## src/rtl/serial_pkg.sv

```systemverilog
// Shared serial-subsystem definitions.
// Holds the stepped-sine level codes, the default receive thresholds, the
// baud-mode encoding and the phase-index-to-level mapping.
package serial_pkg;

    localparam logic [1:0] LVL_0 = 2'b00;
    localparam logic [1:0] LVL_1 = 2'b01;
    localparam logic [1:0] LVL_2 = 2'b10;
    localparam logic [1:0] LVL_3 = 2'b11;

    localparam int BURST0_AT_DEF    = 8;
    localparam int LONG_GAP_DEF     = 176;
    localparam int HT_THRESHOLD_DEF = 445;

    typedef enum logic {
        BAUD_1200 = 1'b0,
        BAUD_300  = 1'b1
    } baud_mode_e;

    // One tone cycle is eight phase steps: rise over 0..3, fall over 4..7.
    function automatic logic [1:0] sine_level(input logic [2:0] idx);
        logic [1:0] lvl;
        case (idx)
            3'd0, 3'd7: lvl = LVL_0;
            3'd1, 3'd6: lvl = LVL_1;
            3'd2, 3'd5: lvl = LVL_2;
            default:    lvl = LVL_3;
        endcase
        return lvl;
    endfunction

endpackage

```

## src/rtl/cas_edge_filter.sv

```systemverilog
// Input conditioner for an asynchronous serial line.
// Two-flop synchroniser followed by a glitch filter: the filtered level only
// follows the synchronised input after FILTER_LEN consecutive differing
// samples, and each accepted change yields a pulse that lasts one sample.
//   clk    in   master clock
//   rst_n  in   asynchronous active-low reset
//   se_i   in   sample enable
//   raw_i  in   raw asynchronous input
//   edge_o out  accepted-edge pulse, seen by exactly one sample-enable cycle
module cas_edge_filter #(
    parameter int FILTER_LEN = 4
) (
    input  logic clk,
    input  logic rst_n,
    input  logic se_i,
    input  logic raw_i,
    output logic edge_o
);

    localparam logic [3:0] CNT_LAST = 4'(FILTER_LEN - 1);

    logic       sync1_q, sync2_q;
    logic       filt_q;
    logic       edge_q;
    logic [3:0] fcnt_q;

    always_ff @(posedge clk or negedge rst_n) begin
        if (!rst_n) begin
            sync1_q <= 1'b0;
            sync2_q <= 1'b0;
            filt_q  <= 1'b0;
            edge_q  <= 1'b0;
            fcnt_q  <= '0;
        end else begin
            sync1_q <= raw_i;
            sync2_q <= sync1_q;
            if (se_i) begin
                edge_q <= 1'b0;
                if (sync2_q != filt_q) begin
                    if (fcnt_q == CNT_LAST) begin
                        filt_q <= sync2_q;
                        edge_q <= 1'b1;
                        fcnt_q <= '0;
                    end else begin
                        fcnt_q <= fcnt_q + 4'd1;
                    end
                end else begin
                    fcnt_q <= '0;
                end
            end
        end
    end

    assign edge_o = edge_q;

endmodule

```

## src/rtl/cassette_fsk_codec.sv

```systemverilog
// Cassette FSK modem.
// Transmit: a free-running phase counter drives a 4-level stepped sine, one
// low-tone cycle (txd=0) or two high-tone cycles (txd=1) per 1200-baud unit;
// in 300-baud mode a bit spans four units. Receive: edge gaps on the filtered
// cassette input generate rxc bursts and the rxd decision; a sustained rxd=1
// raises dcd.
//   clk            in   master clock
//   nRST           in   asynchronous active-low reset
//   mode_300       in   1 = 300 baud, 0 = 1200 baud
//   reverse_tones  in   inverts tone/data sense on transmit and receive
//   tx_enable      in   tone enable, sampled at bit boundaries
//   txd            in   transmit bit, sampled at bit boundaries
//   tx_bit_strobe  out  high on the last cycle of each transmit bit
//   sine_out       out  ladder level code
//   cas_in         in   raw cassette comparator input
//   rxc            out  recovered receive clock
//   rxd            out  recovered data
//   dcd            out  high-tone carrier detect
module cassette_fsk_codec
    import serial_pkg::*;
#(
    parameter int DIV_W        = 10,
    parameter int GAP_W        = 8,
    parameter int FILTER_LEN   = 4,
    parameter int BURST0_AT    = BURST0_AT_DEF,
    parameter int LONG_GAP     = LONG_GAP_DEF,
    parameter int HT_THRESHOLD = HT_THRESHOLD_DEF
) (
    input  logic       clk,
    input  logic       nRST,
    input  logic       mode_300,
    input  logic       reverse_tones,
    input  logic       tx_enable,
    input  logic       txd,
    output logic       tx_bit_strobe,
    output logic [1:0] sine_out,
    input  logic       cas_in,
    output logic       rxc,
    output logic       rxd,
    output logic       dcd
);

    localparam logic [GAP_W-1:0] GAP_B0   = GAP_W'(BURST0_AT);
    localparam logic [GAP_W-1:0] GAP_LONG = GAP_W'(LONG_GAP);
    localparam logic [8:0]       HT_TC    = 9'(HT_THRESHOLD);

    logic [DIV_W-1:0] ph_q, ph_d;
    logic [1:0]       sub_q, sub_d;
    baud_mode_e       mode_q, mode_d;
    logic             strobe_q, strobe_d;
    logic             txd_s_q, txd_s_d, en_s_q, en_s_d;
    logic [1:0]       sine_q, sine_d;
    logic [7:0]       tck_q, tck_d;
    logic [GAP_W-1:0] gap_q, gap_d;
    logic [2:0]       burst_q, burst_d;
    logic             rxc_q, rxc_d;
    logic             is_long_q, is_long_d, is_long_last_q, is_long_last_d;
    logic             rxd_q, rxd_d;
    logic [8:0]       ht_q, ht_d;
    logic             dcd_q, dcd_d;

    logic       ph_wrap, se, tick, cas_edge;
    logic [2:0] idx;

    cas_edge_filter #(.FILTER_LEN(FILTER_LEN)) u_filter (
        .clk   (clk),
        .rst_n (nRST),
        .se_i  (se),
        .raw_i (cas_in),
        .edge_o(cas_edge)
    );

    assign ph_wrap = &ph_q;
    assign se      = ph_q[0];
    // tck_q runs in step with the low byte of ph and keeps the 256-clk tick
    // independent of DIV_W.
    assign tick    = &tck_q;
    assign idx     = txd_s_q ? ph_q[DIV_W-2 -: 3] : ph_q[DIV_W-1 -: 3];

    always_comb begin
        ph_d           = ph_q + 1'b1;
        sub_d          = sub_q + {1'b0, ph_wrap};
        tck_d          = tck_q + 8'd1;
        // Mode only switches at a sub wrap so a 300-baud bit always starts on
        // a unit boundary; a mid-bit change just shifts the bit alignment.
        mode_d         = (ph_wrap && sub_q == 2'd3) ? baud_mode_e'(mode_300) : mode_q;
        // Strobe is registered: predict whether the next cycle ends a bit.
        strobe_d       = (&ph_d) && (mode_d == BAUD_1200 || sub_d == 2'd3);
        txd_s_d        = strobe_q ? (txd ^ reverse_tones) : txd_s_q;
        en_s_d         = strobe_q ? tx_enable : en_s_q;
        sine_d         = en_s_q ? sine_level(idx) : LVL_0;

        gap_d          = gap_q;
        burst_d        = burst_q;
        is_long_d      = is_long_q;
        is_long_last_d = is_long_last_q;
        rxd_d          = rxd_q;
        ht_d           = ht_q;
        dcd_d          = dcd_q;

        if (se) begin
            if (cas_edge)
                gap_d = '0;
            else if (gap_q != '1)
                gap_d = gap_q + 1'b1;

            // A running burst finishes untouched; an edge on the terminal
            // count sample takes priority over starting one.
            if (burst_q != 3'd0)
                burst_d = burst_q + 3'd1;
            else if (!cas_edge && (gap_q == GAP_B0 || gap_q == GAP_LONG))
                burst_d = 3'd1;

            if (cas_edge) begin
                is_long_d      = 1'b0;
                is_long_last_d = is_long_q;
                if (is_long_q)
                    rxd_d = reverse_tones;
                else if (!is_long_last_q)
                    rxd_d = !reverse_tones;
            end else if (gap_q == GAP_LONG) begin
                is_long_d = 1'b1;
            end
        end

        if (tick) begin
            if (!rxd_q) begin
                ht_d  = '0;
                dcd_d = 1'b0;
            end else begin
                if (ht_q != 9'h1FF)
                    ht_d = ht_q + 9'd1;
                if (ht_q == HT_TC)
                    dcd_d = 1'b1;
            end
        end

        // rxc is decoded from the next burst value so the clock leaves a flop.
        rxc_d = (burst_d != 3'd0) ? !burst_d[0] : 1'b1;
    end

    always_ff @(posedge clk or negedge nRST) begin
        if (!nRST) begin
            ph_q           <= '0;
            sub_q          <= '0;
            tck_q          <= '0;
            mode_q         <= BAUD_1200;
            strobe_q       <= 1'b0;
            txd_s_q        <= 1'b0;
            en_s_q         <= 1'b0;
            sine_q         <= LVL_0;
            gap_q          <= '0;
            burst_q        <= '0;
            rxc_q          <= 1'b1;
            is_long_q      <= 1'b0;
            is_long_last_q <= 1'b0;
            rxd_q          <= 1'b1;
            ht_q           <= '0;
            dcd_q          <= 1'b0;
        end else begin
            ph_q           <= ph_d;
            sub_q          <= sub_d;
            tck_q          <= tck_d;
            mode_q         <= mode_d;
            strobe_q       <= strobe_d;
            txd_s_q        <= txd_s_d;
            en_s_q         <= en_s_d;
            sine_q         <= sine_d;
            gap_q          <= gap_d;
            burst_q        <= burst_d;
            rxc_q          <= rxc_d;
            is_long_q      <= is_long_d;
            is_long_last_q <= is_long_last_d;
            rxd_q          <= rxd_d;
            ht_q           <= ht_d;
            dcd_q          <= dcd_d;
        end
    end

    assign tx_bit_strobe = strobe_q;
    assign sine_out      = sine_q;
    assign rxc           = rxc_q;
    assign rxd           = rxd_q;
    assign dcd           = dcd_q;

endmodule

```

## config.mk

```make
export PLATFORM = asap7
export DESIGN_NAME = cassette_fsk_codec
export DESIGN_NICKNAME = d
export VERILOG_FILES = /design/src/rtl/serial_pkg.sv /design/src/rtl/cas_edge_filter.sv /design/src/rtl/cassette_fsk_codec.sv
export SDC_FILE = /design/constraint.sdc
export NUM_CORES = 1
export LEC_CHECK = 0
export BUFFER_PORTS_ARGS = -buffer_cell BUFx4_ASAP7_75t_R
export CAP_MARGIN = 20
export CORE_MARGIN = 2
export CORE_UTILIZATION = 30
export CORNER = TC
export CTS_BUF_LIST = BUFx8_ASAP7_75t_R
export CTS_CLUSTER_SIZE = 12
export DETAILED_ROUTE_END_ITERATION = 10
export GPL_TIMING_DRIVEN = 0
export PLACE_DENSITY_LB_ADDON = 0.2
export REMOVE_ABC_BUFFERS = 1
export SYNTH_ARGS = -nofsm -noshare
export SYNTH_HDL_FRONTEND = slang
export SYNTH_SLANG_ARGS = --single-unit
```

## constraint.sdc

```tcl
# times in ps, capacitances in fF
create_clock -name clk -period 350 [get_ports clk]
set_input_delay 70 -clock clk [delete_from_list [all_inputs] [get_ports clk]]
set_output_delay 70 -clock clk [all_outputs]
set_load 5 [all_outputs]
```

==> flow_metrics.tcl, run 1 <==
set metrics [dict create \
    run_status "complete, no violations" \
    cts_tree "built" \
    synth.top_cells.by_area "DFFASRHQNx1 52%, XOR2x2 6.4%, OAI21x1 4.6%, AO21x1 4.1%, INVx1 3.5%" \
    drt-pass1-iter-count 2 \
    die_h_um 15.9 \
    viasPerCell 6.04 \
    r2r-start "tck_q[0]" \
    cts_buffer_depth 2 \
    route.detailed.drc 0 \
    grt_max_degree 60 \
    vias 2658 \
    dieArea_um2 254 \
    instances_no_fill 440 \
    synthAdderAreaFrac 0 \
    fp.dieW_um 15.9 \
    p_total_mw 0.547 \
    async_flop_share 1.00 \
    synth_top_area_cell "DFFASRHQNx1" \
    place_area_um2 48.4 \
    postCtsSetupBuffers 1 \
    clock_sinks 59 \
    io_pins 13 \
    arrival_ps 354 \
    drive_above_1_share 0.257 \
    reg2reg_depth 5 \
    slew_headroom 0.506 \
    row_count 43 \
    synthDistinctLibCells 26 \
    post-route-util 0.371 \
    synth_top_area_frac 0.524 \
    wl_m4_um 33 \
    grt_pass1_wl_mm 1.17 \
    drt_wl_total_um 687 \
    r2r_slack_ps 30 \
    setup_tns_ps 0 \
    slew_viol_final 0 \
    core_area_um2 137 \
    numPortBuffers 12 \
    insertedDiodeCount 0 \
    dr_wl_m3_um 342 \
    synth_comb_area_leader "simple AND/OR/NAND/NOR gates" \
    max_cap_violations 0 \
    numCtsBuffers 9 \
    grt-ovfl-total 0 \
    areaGrowthSynthToFinish_pct 19.4 \
    grt_pass1_vias 2533 \
    drt_iter0_drc 56 \
    hold_path_end "u_filter.sync1_q" \
    tightest_slew_ps 158 \
    synth_common_cells "59 x DFFASRHQNx1, 34 x INVx1, 20 x AO21x1" \
    skew_ps 2.75 \
    wl_m2_um 292 \
    powerDensity_mw_per_mm2 10700 \
    ys.warnings.count 1 \
    grt_setup_unrepaired "no" \
    synth-main-ff-cell "DFFASRHQNx1" \
    peakVddDrop_uv 3160 \
    leakagePower_nw 36.5 \
    yosysSeqAreaShare 0.524 \
    synth_area_um2 42.7 \
    finalInstanceArea_um2 51.0 \
    crit_type "reg2reg" \
    ctsHoldBuffers 0 \
    timing.final.crit_share 0.914 \
    cts-resized-gates 0 \
    crit_required_ps 384 \
    cts.clk_slew.worst_paths_ps 15 \
    hold_path.startpoint "cas_in" \
    synth-xor-area-share 0.0676 \
    initial_core_util 0.311 \
    post-synth-top-count-cell "DFFASRHQNx1" \
    holdWs_ps 25.7 \
    highest_layer "M5" \
    ant_nets 0 \
    yosys.area_share.simple 0.190 \
    setup_slack_ps 30.2 \
    setup_viol 0 \
    synth-compound-area-share 0.171 \
    dpl_worst_slack_ps -20.9 \
    post_drt_wl_per_cell_um 1.56 \
    finalNetCount 356 \
    htree_levels 3 \
    cts_root_buffer "BUFx8" \
    hold_violations 0 \
    endpoint_kind "flop" \
    max_freq_mhz 3130 \
    fill_cells 660 \
    start_kind "flop" \
    gp_congestion 0.507 \
    seqCellArea_um2 22.4 \
    crit_fanout 10 \
    timing.rr.end "ht_q[3]" \
    hpwl_um 470 \
    holdCritPathClass "in2reg" \
    clock_latency_ps 52 \
    hold_depth 1 \
    grt_usage 0.0353 \
    syn_avg_cell_area_um2 0.156 \
    ys_ff_latch 59 \
    syn_inst 273 \
    multi_input_area_um2 18.3 \
    min_period_ps 320 \
    dp.cells 423 \
]
[layer usage]
layer | track usage | vias up
M3 | 0.0698 | 56
M1 | - | 1031
M2 | 0.0767 | 1555
M4 | 0.0157 | 16
M5 | 0.0101 | 0
M6 | 0 | 0
M7 | 0 | -
[critical path: stages (launching register included)]
cell         delay, ps
DFFASRHQNx1         77
OR4x2               58
OR4x2               53
NOR2x1              43
AND5x1              50
OR2x2               20
[report_power, final]
part | internal, mW | switching, mW | leakage [nW]
Clock | 0.119 | 0.0789 | 3.15
Combinational | 0.0683 | 0.0612 | 24.0
Sequential | 0.180 | 0.0394 | 9.35
Total | 0.367 | 0.180 | 36.5
[cells in the final DEF, fill, tap and decap left out, drive strengths merged]
master	n
DFFASRHQN	59
AO21	20
OR2	10
BUF	25
OR5	3
TIEHI	59
AND3	6
NOR2	12
OR3	16
OA211	7
OR4	11
XNOR2	1
AND4	9
OAI21	17
AOI22	3
OAI22	1
AND2	12
OA21	12
NAND2	6
XOR2	17
INV	38
AOI21	7
AND5	2
AO22	1
[kinds of logic (layout without fill, tap and decap cells)]
| kind of cell | Yosys count | after routing |
|---|---|---|
| other | 1 | 59 |
| buffers and inverters | 40 | 63 |
| XOR/XNOR | 18 | 18 |
| AO/OA/AOI/OAI | 68 | 68 |
| flip-flops | 59 | 59 |
| AND/OR/NAND/NOR | 87 | 87 |
[registers in the layout, summed over array words and instances (netlist names), 2 cells and up]
name	count
ph_q	10
ht_q	9
gap_q	8
tck_q	8
u_filter.fcnt_q	4
burst_q	3
sine_out	2
sub_q	2
[worst max path at each step]
stage | cells past startpoint | slack, ps | endpoint | start
after global placement | 5 | -18 | u_filter.filt_q | ph_q[0]
after detailed placement | 5 | -21 | u_filter.filt_q | ph_q[0]
after global routing | 5 | 20 | ht_q[3] | tck_q[0]
final | 5 | 30 | ht_q[3] | tck_q[0]
after floorplan | 5 | 30 | u_filter.filt_q | ph_q[0]
after CTS | 5 | 28 | ht_q[3] | tck_q[0]
[cell type report]
type	instances	share of cell area
clock buffer	12	0.0412
clock inverter	4	0.00543
inverter	34	0.0292
multi-input combinational	173	0.359
sequential	59	0.439
tap	86	0.0492
tie	59	0.0506
timing repair buffer	13	0.0269
Note: power is estimated with default switching activity, not from simulation.
==> run 2: changes to the inputs <==
- CORE_MARGIN: 2 -> 1
==> run 2 against run 1 <==
Effect of this change:
- clock power decreased by 13%
- die area decreased by 24%
- flip-flop and latch count stayed put
- global-route usage rose by 1.1 points
- core utilization fell by 0.43 points
- critical path type unchanged
- largest power group unchanged
- hold slack gained 1.4 ps
- non-clock buffer count did not move
- setup slack got worse by 3.0 ps
- critical path depth did not move
- register-to-register slack lost 3 ps
==> flow_metrics.tcl, run 2 (synthesized netlist as in run 1, its figures left out) <==
set metrics [dict create \
    run_status "complete, no violations" \
    setup_viol 0 \
    cts_buffer_depth 2 \
    holdWs_ps 27.1 \
    hold_path.startpoint "cas_in" \
    min_period_ps 323 \
    start_kind "flop" \
    finalInstanceArea_um2 50.6 \
    holdCritPathClass "in2reg" \
    crit_fanout 10 \
    hold_violations 0 \
    reg2reg_depth 5 \
    slew_viol_final 0 \
    numCtsBuffers 9 \
    clock_latency_ps 52 \
    drt_wl_total_um 671 \
    place_area_um2 48.4 \
    leakagePower_nw 35.9 \
    grt_pass1_wl_mm 1.17 \
    dpl_worst_slack_ps -14.2 \
    grt_pass1_vias 2501 \
    gp_congestion 0.512 \
    multi_input_area_um2 18.3 \
    endpoint_kind "flop" \
    row_count 43 \
    top_register "ph_q" \
    drive_above_1_share 0.249 \
    r2r-start "tck_q[0]" \
    timing.final.crit_share 0.922 \
    slowest_delay_ps 76 \
    seqCellArea_um2 22.4 \
    numPortBuffers 12 \
    cts_tree "built" \
    r2r_slack_ps 27 \
    grt_usage 0.0460 \
    vias 2673 \
    post-route-util 0.367 \
    timing.rr.end "ht_q[3]" \
    crit_type "reg2reg" \
    max_freq_mhz 3100 \
    peakVddDrop_uv 3440 \
    hold_path_end "u_filter.sync1_q" \
    slew_headroom 0.534 \
    setup_slack_ps 27.3 \
    post_drt_wl_per_cell_um 1.53 \
    drt-pass1-iter-count 3 \
    reg.largest.list "ph_q x10, ht_q x9" \
    hpwl_um 444 \
    grt_max_degree 60 \
    core_area_um2 138 \
    finalNetCount 356 \
    grt-ovfl-total 0 \
    layout_common_cells "59 x DFFASRHQNx1, 59 x TIEHIx1, 36 x INVx1, 20 x AO21x1" \
    grt_setup_unrepaired "no" \
    cts_root_buffer "BUFx8" \
    tightest_slew_ps 149 \
    insertedDiodeCount 0 \
    powerDensity_mw_per_mm2 10300 \
    crit_path_frequent_cell "OR4x2" \
    cp_top_family "simple AND/OR/NAND/NOR gates" \
    skew_ps 2.56 \
    p_total_mw 0.521 \
    max_cap_violations 0 \
    die_h_um 13.9 \
    arrival_ps 357 \
    critPathBufInv 0 \
    route.detailed.drc 0 \
    io_pins 13 \
    crit_required_ps 385 \
    dieArea_um2 194 \
    viasPerCell 6.09 \
    clock_sinks 59 \
    htree_levels 3 \
    drt_iter0_drc 48 \
    initial_core_util 0.310 \
    fill_cells 670 \
    areaGrowthSynthToFinish_pct 18.5 \
    cts.clk_slew.worst_paths_ps 13 \
    fp.dieW_um 13.9 \
    critPathSlowestCell "DFFASRHQNx1" \
    hold_depth 1 \
    path_cells "OR4x2 -> OR4x2 -> NOR2x1 -> AND5x1 -> OR2x2" \
    largest_reg_flops 10 \
    ant_nets 0 \
]
## run 2: cell count changes in the layout (fill, tap and decap cells not counted)
cell,previous run,this run
INVx4,1,0
INVx1,34,36
INVx2,2,3
BUFx8,12,10
INVx3,1,0
## run 2: final cells by class
class	count	area share
timing repair buffer	13	0.0271
inverter	34	0.0294
clock buffer	10	0.0346
multi-input combinational	173	0.361
tie	59	0.0510
tap	86	0.0496
sequential	59	0.442
clock inverter	5	0.00519
## run 2: metal layers
metal  wire length (um)  share of wire  vias up  track usage
M6                    0              0        0            0
M7                    0              0        -            0
M4                   29          0.043       12       0.0187
M3                  325           0.48       67       0.0871
M1                    -              -     1030            -
M5                   11          0.016        0       0.0126
M2                  303           0.45     1564        0.108
## run 2: worst max path at each step
stage,start,to,slack [ps],cells past startpoint
after floorplan,ph_q[0],u_filter.filt_q,30,5
after global placement,ph_q[0],u_filter.filt_q,-16,5
after detailed placement,ph_q[0],u_filter.filt_q,-14,5
after CTS,tck_q[0],ht_q[3],28,5
after global routing,tck_q[0],ht_q[3],21,5
final,tck_q[0],ht_q[3],27,5
## run 2: stage by stage
stage | std cells | TNS [ps]
2_1_floorplan | 325 | 0
3_3_place_gp | 423 | -21.8
3_5_place_dp | 423 | -18.4
4_1_cts | 439 | 0
5_1_grt | 439 | 0
6_report | 439 | 0
## run 2: power breakdown
group          switching (mW)  internal, mW  total (mW)
combinational          0.0620        0.0683       0.130
sequential             0.0391         0.180       0.219
clock                  0.0726        0.0994       0.172
total                   0.174         0.348       0.521
## run 2: what timing repair did
| item | 4_1_cts | 5_1_grt |
|---|---|---|
| resized for setup | 0 | 0 |
| hold buffers | 0 | 0 |
| setup buffers | 1 | 0 |
| endpoints found under the setup margin | 2 | 0 |
==> run 3: changes to the inputs <==
- REMOVE_ABC_BUFFERS: 1 -> default
- clock period: 350 -> 270 ps (I/O delays scaled with it)
==> run 3 against run 2 <==
Effect of this change:
- sequential share of layout area down 2.8 points
- die area unchanged
- clock-buffer cell count up 1
- via count up 6.1%
- core utilization up 2.5 points
- setup slack worse by 27 ps
- total power up 35%
- cell count up 8.0%
- combinational power up 43%
- global-route usage up 0.28 points
==> flow_metrics.tcl, run 3 (synthesized netlist as in run 1, its figures left out) <==
set metrics [dict create \
    setup_viol 0 \
    core_area_um2 138 \
    layout_common_cells "59 x DFFASRHQNx1, 59 x TIEHIx1, 35 x INVx1, 27 x BUFx3, 20 x AO21x1" \
    crit_required_ps 302 \
    grt_max_degree 60 \
    peakVddDrop_uv 5590 \
    hold_depth 1 \
    reg2reg_depth 5 \
    crit_type "reg2reg" \
    grt_pass1_vias 2638 \
    crit_path_frequent_cell "OR4x2" \
    tightest_slew_ps 148 \
    numCtsBuffers 9 \
    hpwl_um 469 \
    htree_levels 3 \
    cts.clk_slew.worst_paths_ps 15 \
    slowest_delay_ps 60 \
    r2r_slack_ps 0.1 \
    io_pins 13 \
    arrival_ps 302 \
    max_cap_violations 0 \
    endpoint_kind "flop" \
    instances_no_fill 474 \
    largest_reg_flops 10 \
    grt_pass1_wl_mm 1.22 \
    gp_congestion 0.537 \
    ant_nets 0 \
    route.detailed.drc 0 \
    timing.final.crit_share 1.00 \
    reg.largest.list "ph_q x10, ht_q x9" \
    cts_root_buffer "BUFx8" \
    cts_tree "built" \
    slew_viol_final 0 \
    critPathSlowestCell "DFFASRHQNx1" \
    hold_path_end "u_filter.sync1_q" \
    post_drt_wl_per_cell_um 1.51 \
    grt-ovfl-total 0 \
    numPortBuffers 12 \
    timing.rr.end "ht_q[2]" \
    slew_headroom 0.537 \
    dp.cells 429 \
    dr_wl_m3_um 341 \
    fp.dieW_um 13.9 \
    hold_path.startpoint "cas_in" \
    powerDensity_mw_per_mm2 13000 \
    dieArea_um2 194 \
    drt-pass1-iter-count 3 \
    row_count 43 \
    path_cells "OR4x2 -> OR4x2 -> OR2x6 -> OR5x1 -> OAI21x1" \
    skew_ps 3.00 \
    drive_above_1_share 0.322 \
    top_register "ph_q" \
    wl_m2_um 321 \
    r2r-start "tck_q[1]" \
    viasPerCell 5.98 \
    holdCritPathClass "in2reg" \
    start_kind "flop" \
    max_freq_mhz 3710 \
    hold_violations 0 \
    die_h_um 13.9 \
    cp_top_family "simple AND/OR/NAND/NOR gates" \
    finalNetCount 390 \
    cts_buffer_depth 2 \
    critPathBufInv 0 \
    ctsHoldBuffers 0 \
    insertedDiodeCount 0 \
    wl_m4_um 37 \
    grt_setup_unrepaired "yes" \
    vias 2835 \
    initial_core_util 0.310 \
    drt_wl_total_um 718 \
    crit_fanout 8 \
    areaGrowthSynthToFinish_pct 26.5 \
    run_status "complete, no violations" \
    min_period_ps 270 \
    drt_iter0_drc 52 \
    clock_sinks 59 \
    grt_usage 0.0489 \
    post-route-util 0.392 \
    leakagePower_nw 43.5 \
    clock_latency_ps 53 \
]
==> run 3: cell types whose count changed in the layout (fill, tap and decap cells not counted) <==
| cell | delta |
|---|---|
| BUFx3 | +27 |
| BUFx2 | +5 |
| BUFx6f | +2 |
| INVx4 | +2 |
| BUFx8 | +1 |
| INVx1 | -1 |
| INVx2 | -1 |
| NOR2x1 | -1 |
| NOR2x2 | +1 |
| OR2x2 | -1 |
| OR2x6 | +1 |
==> run 3: worst reg2reg max path: cells and delay by family, from the launching register on <==
| family | cells | stage delay [ps] |
|---|---|---|
| AND/OR/NAND/NOR | 4 | 179 |
| flip-flops | 1 | 60 |
| AO/OA/AOI/OAI | 1 | 10 |
==> run 3: worst max path at each step <==
stage / endpoint / start / depth (start not counted) / slack [ps]
2_1_floorplan: ht_q[2] / tck_q[0] / 6 / -37
3_3_place_gp: ht_q[2] / tck_q[0] / 6 / -47
3_5_place_dp: ht_q[3] / tck_q[0] / 5 / -48
4_1_cts: ht_q[2] / tck_q[3] / 5 / -7
5_1_grt: ht_q[2] / tck_q[1] / 5 / -6
6_report: ht_q[2] / tck_q[1] / 5 / 0.1
==> run 3: routing by layer <==
metal / track usage / vias up / part of all wire
M1: - / 1099 / -
M2: 0.118 / 1644 / 0.45
M3: 0.0871 / 78 / 0.47
M4: 0.0168 / 14 / 0.052
M5: 0.0203 / 0 / 0.025
M6: 0 / 0 / 0
M7: 0 / - / 0
==> run 3: layout make-up <==
cell class | count | area (um^2)
Multi-Input combinational cell | 173 | 18.4
Sequential cell | 59 | 22.4
Tap cell | 86 | 2.51
Inverter | 34 | 1.49
Timing Repair Buffer | 42 | 4.02
Clock inverter | 5 | 0.335
Tie cell | 59 | 2.58
Clock buffer | 11 | 1.92
Fill cell | 663 | 83.9
Buffer | 5 | 0.365
==> run 3: stage by stage <==
stage / hold WS [ps] / area [um^2] / TNS (ps) / power (mW) / setup slack, ps
5_1_grt: 5.76 / 54.0 / -29.4 / 0.736 / -6.32
6_report: 9.24 / 54.0 / 0 / 0.704 / 0.124
2_1_floorplan: 27.3 / 45.2 / -255 / 0.427 / -36.9
4_1_cts: 7.79 / 53.0 / -10.7 / 0.710 / -7.11
3_3_place_gp: 47.0 / 49.0 / -392 / 0.458 / -46.7
3_5_place_dp: 47.9 / 49.0 / -404 / 0.460 / -48.4
==> run 3: power by group <==
part / internal [mW] / leakage (nW) / total (mW) / switching, mW
sequential: 0.233 / 9.35 / 0.274 / 0.0408
clock: 0.143 / 2.96 / 0.244 / 0.101
combinational: 0.0934 / 31.2 / 0.186 / 0.0926
==> run 3: timing repair <==
action                                  CTS  global route
resized for setup                         2             0
endpoints found under the setup margin   14            12
endpoints found under the hold margin     0             0
setup buffers                            18            12
pin swaps                                 9             8
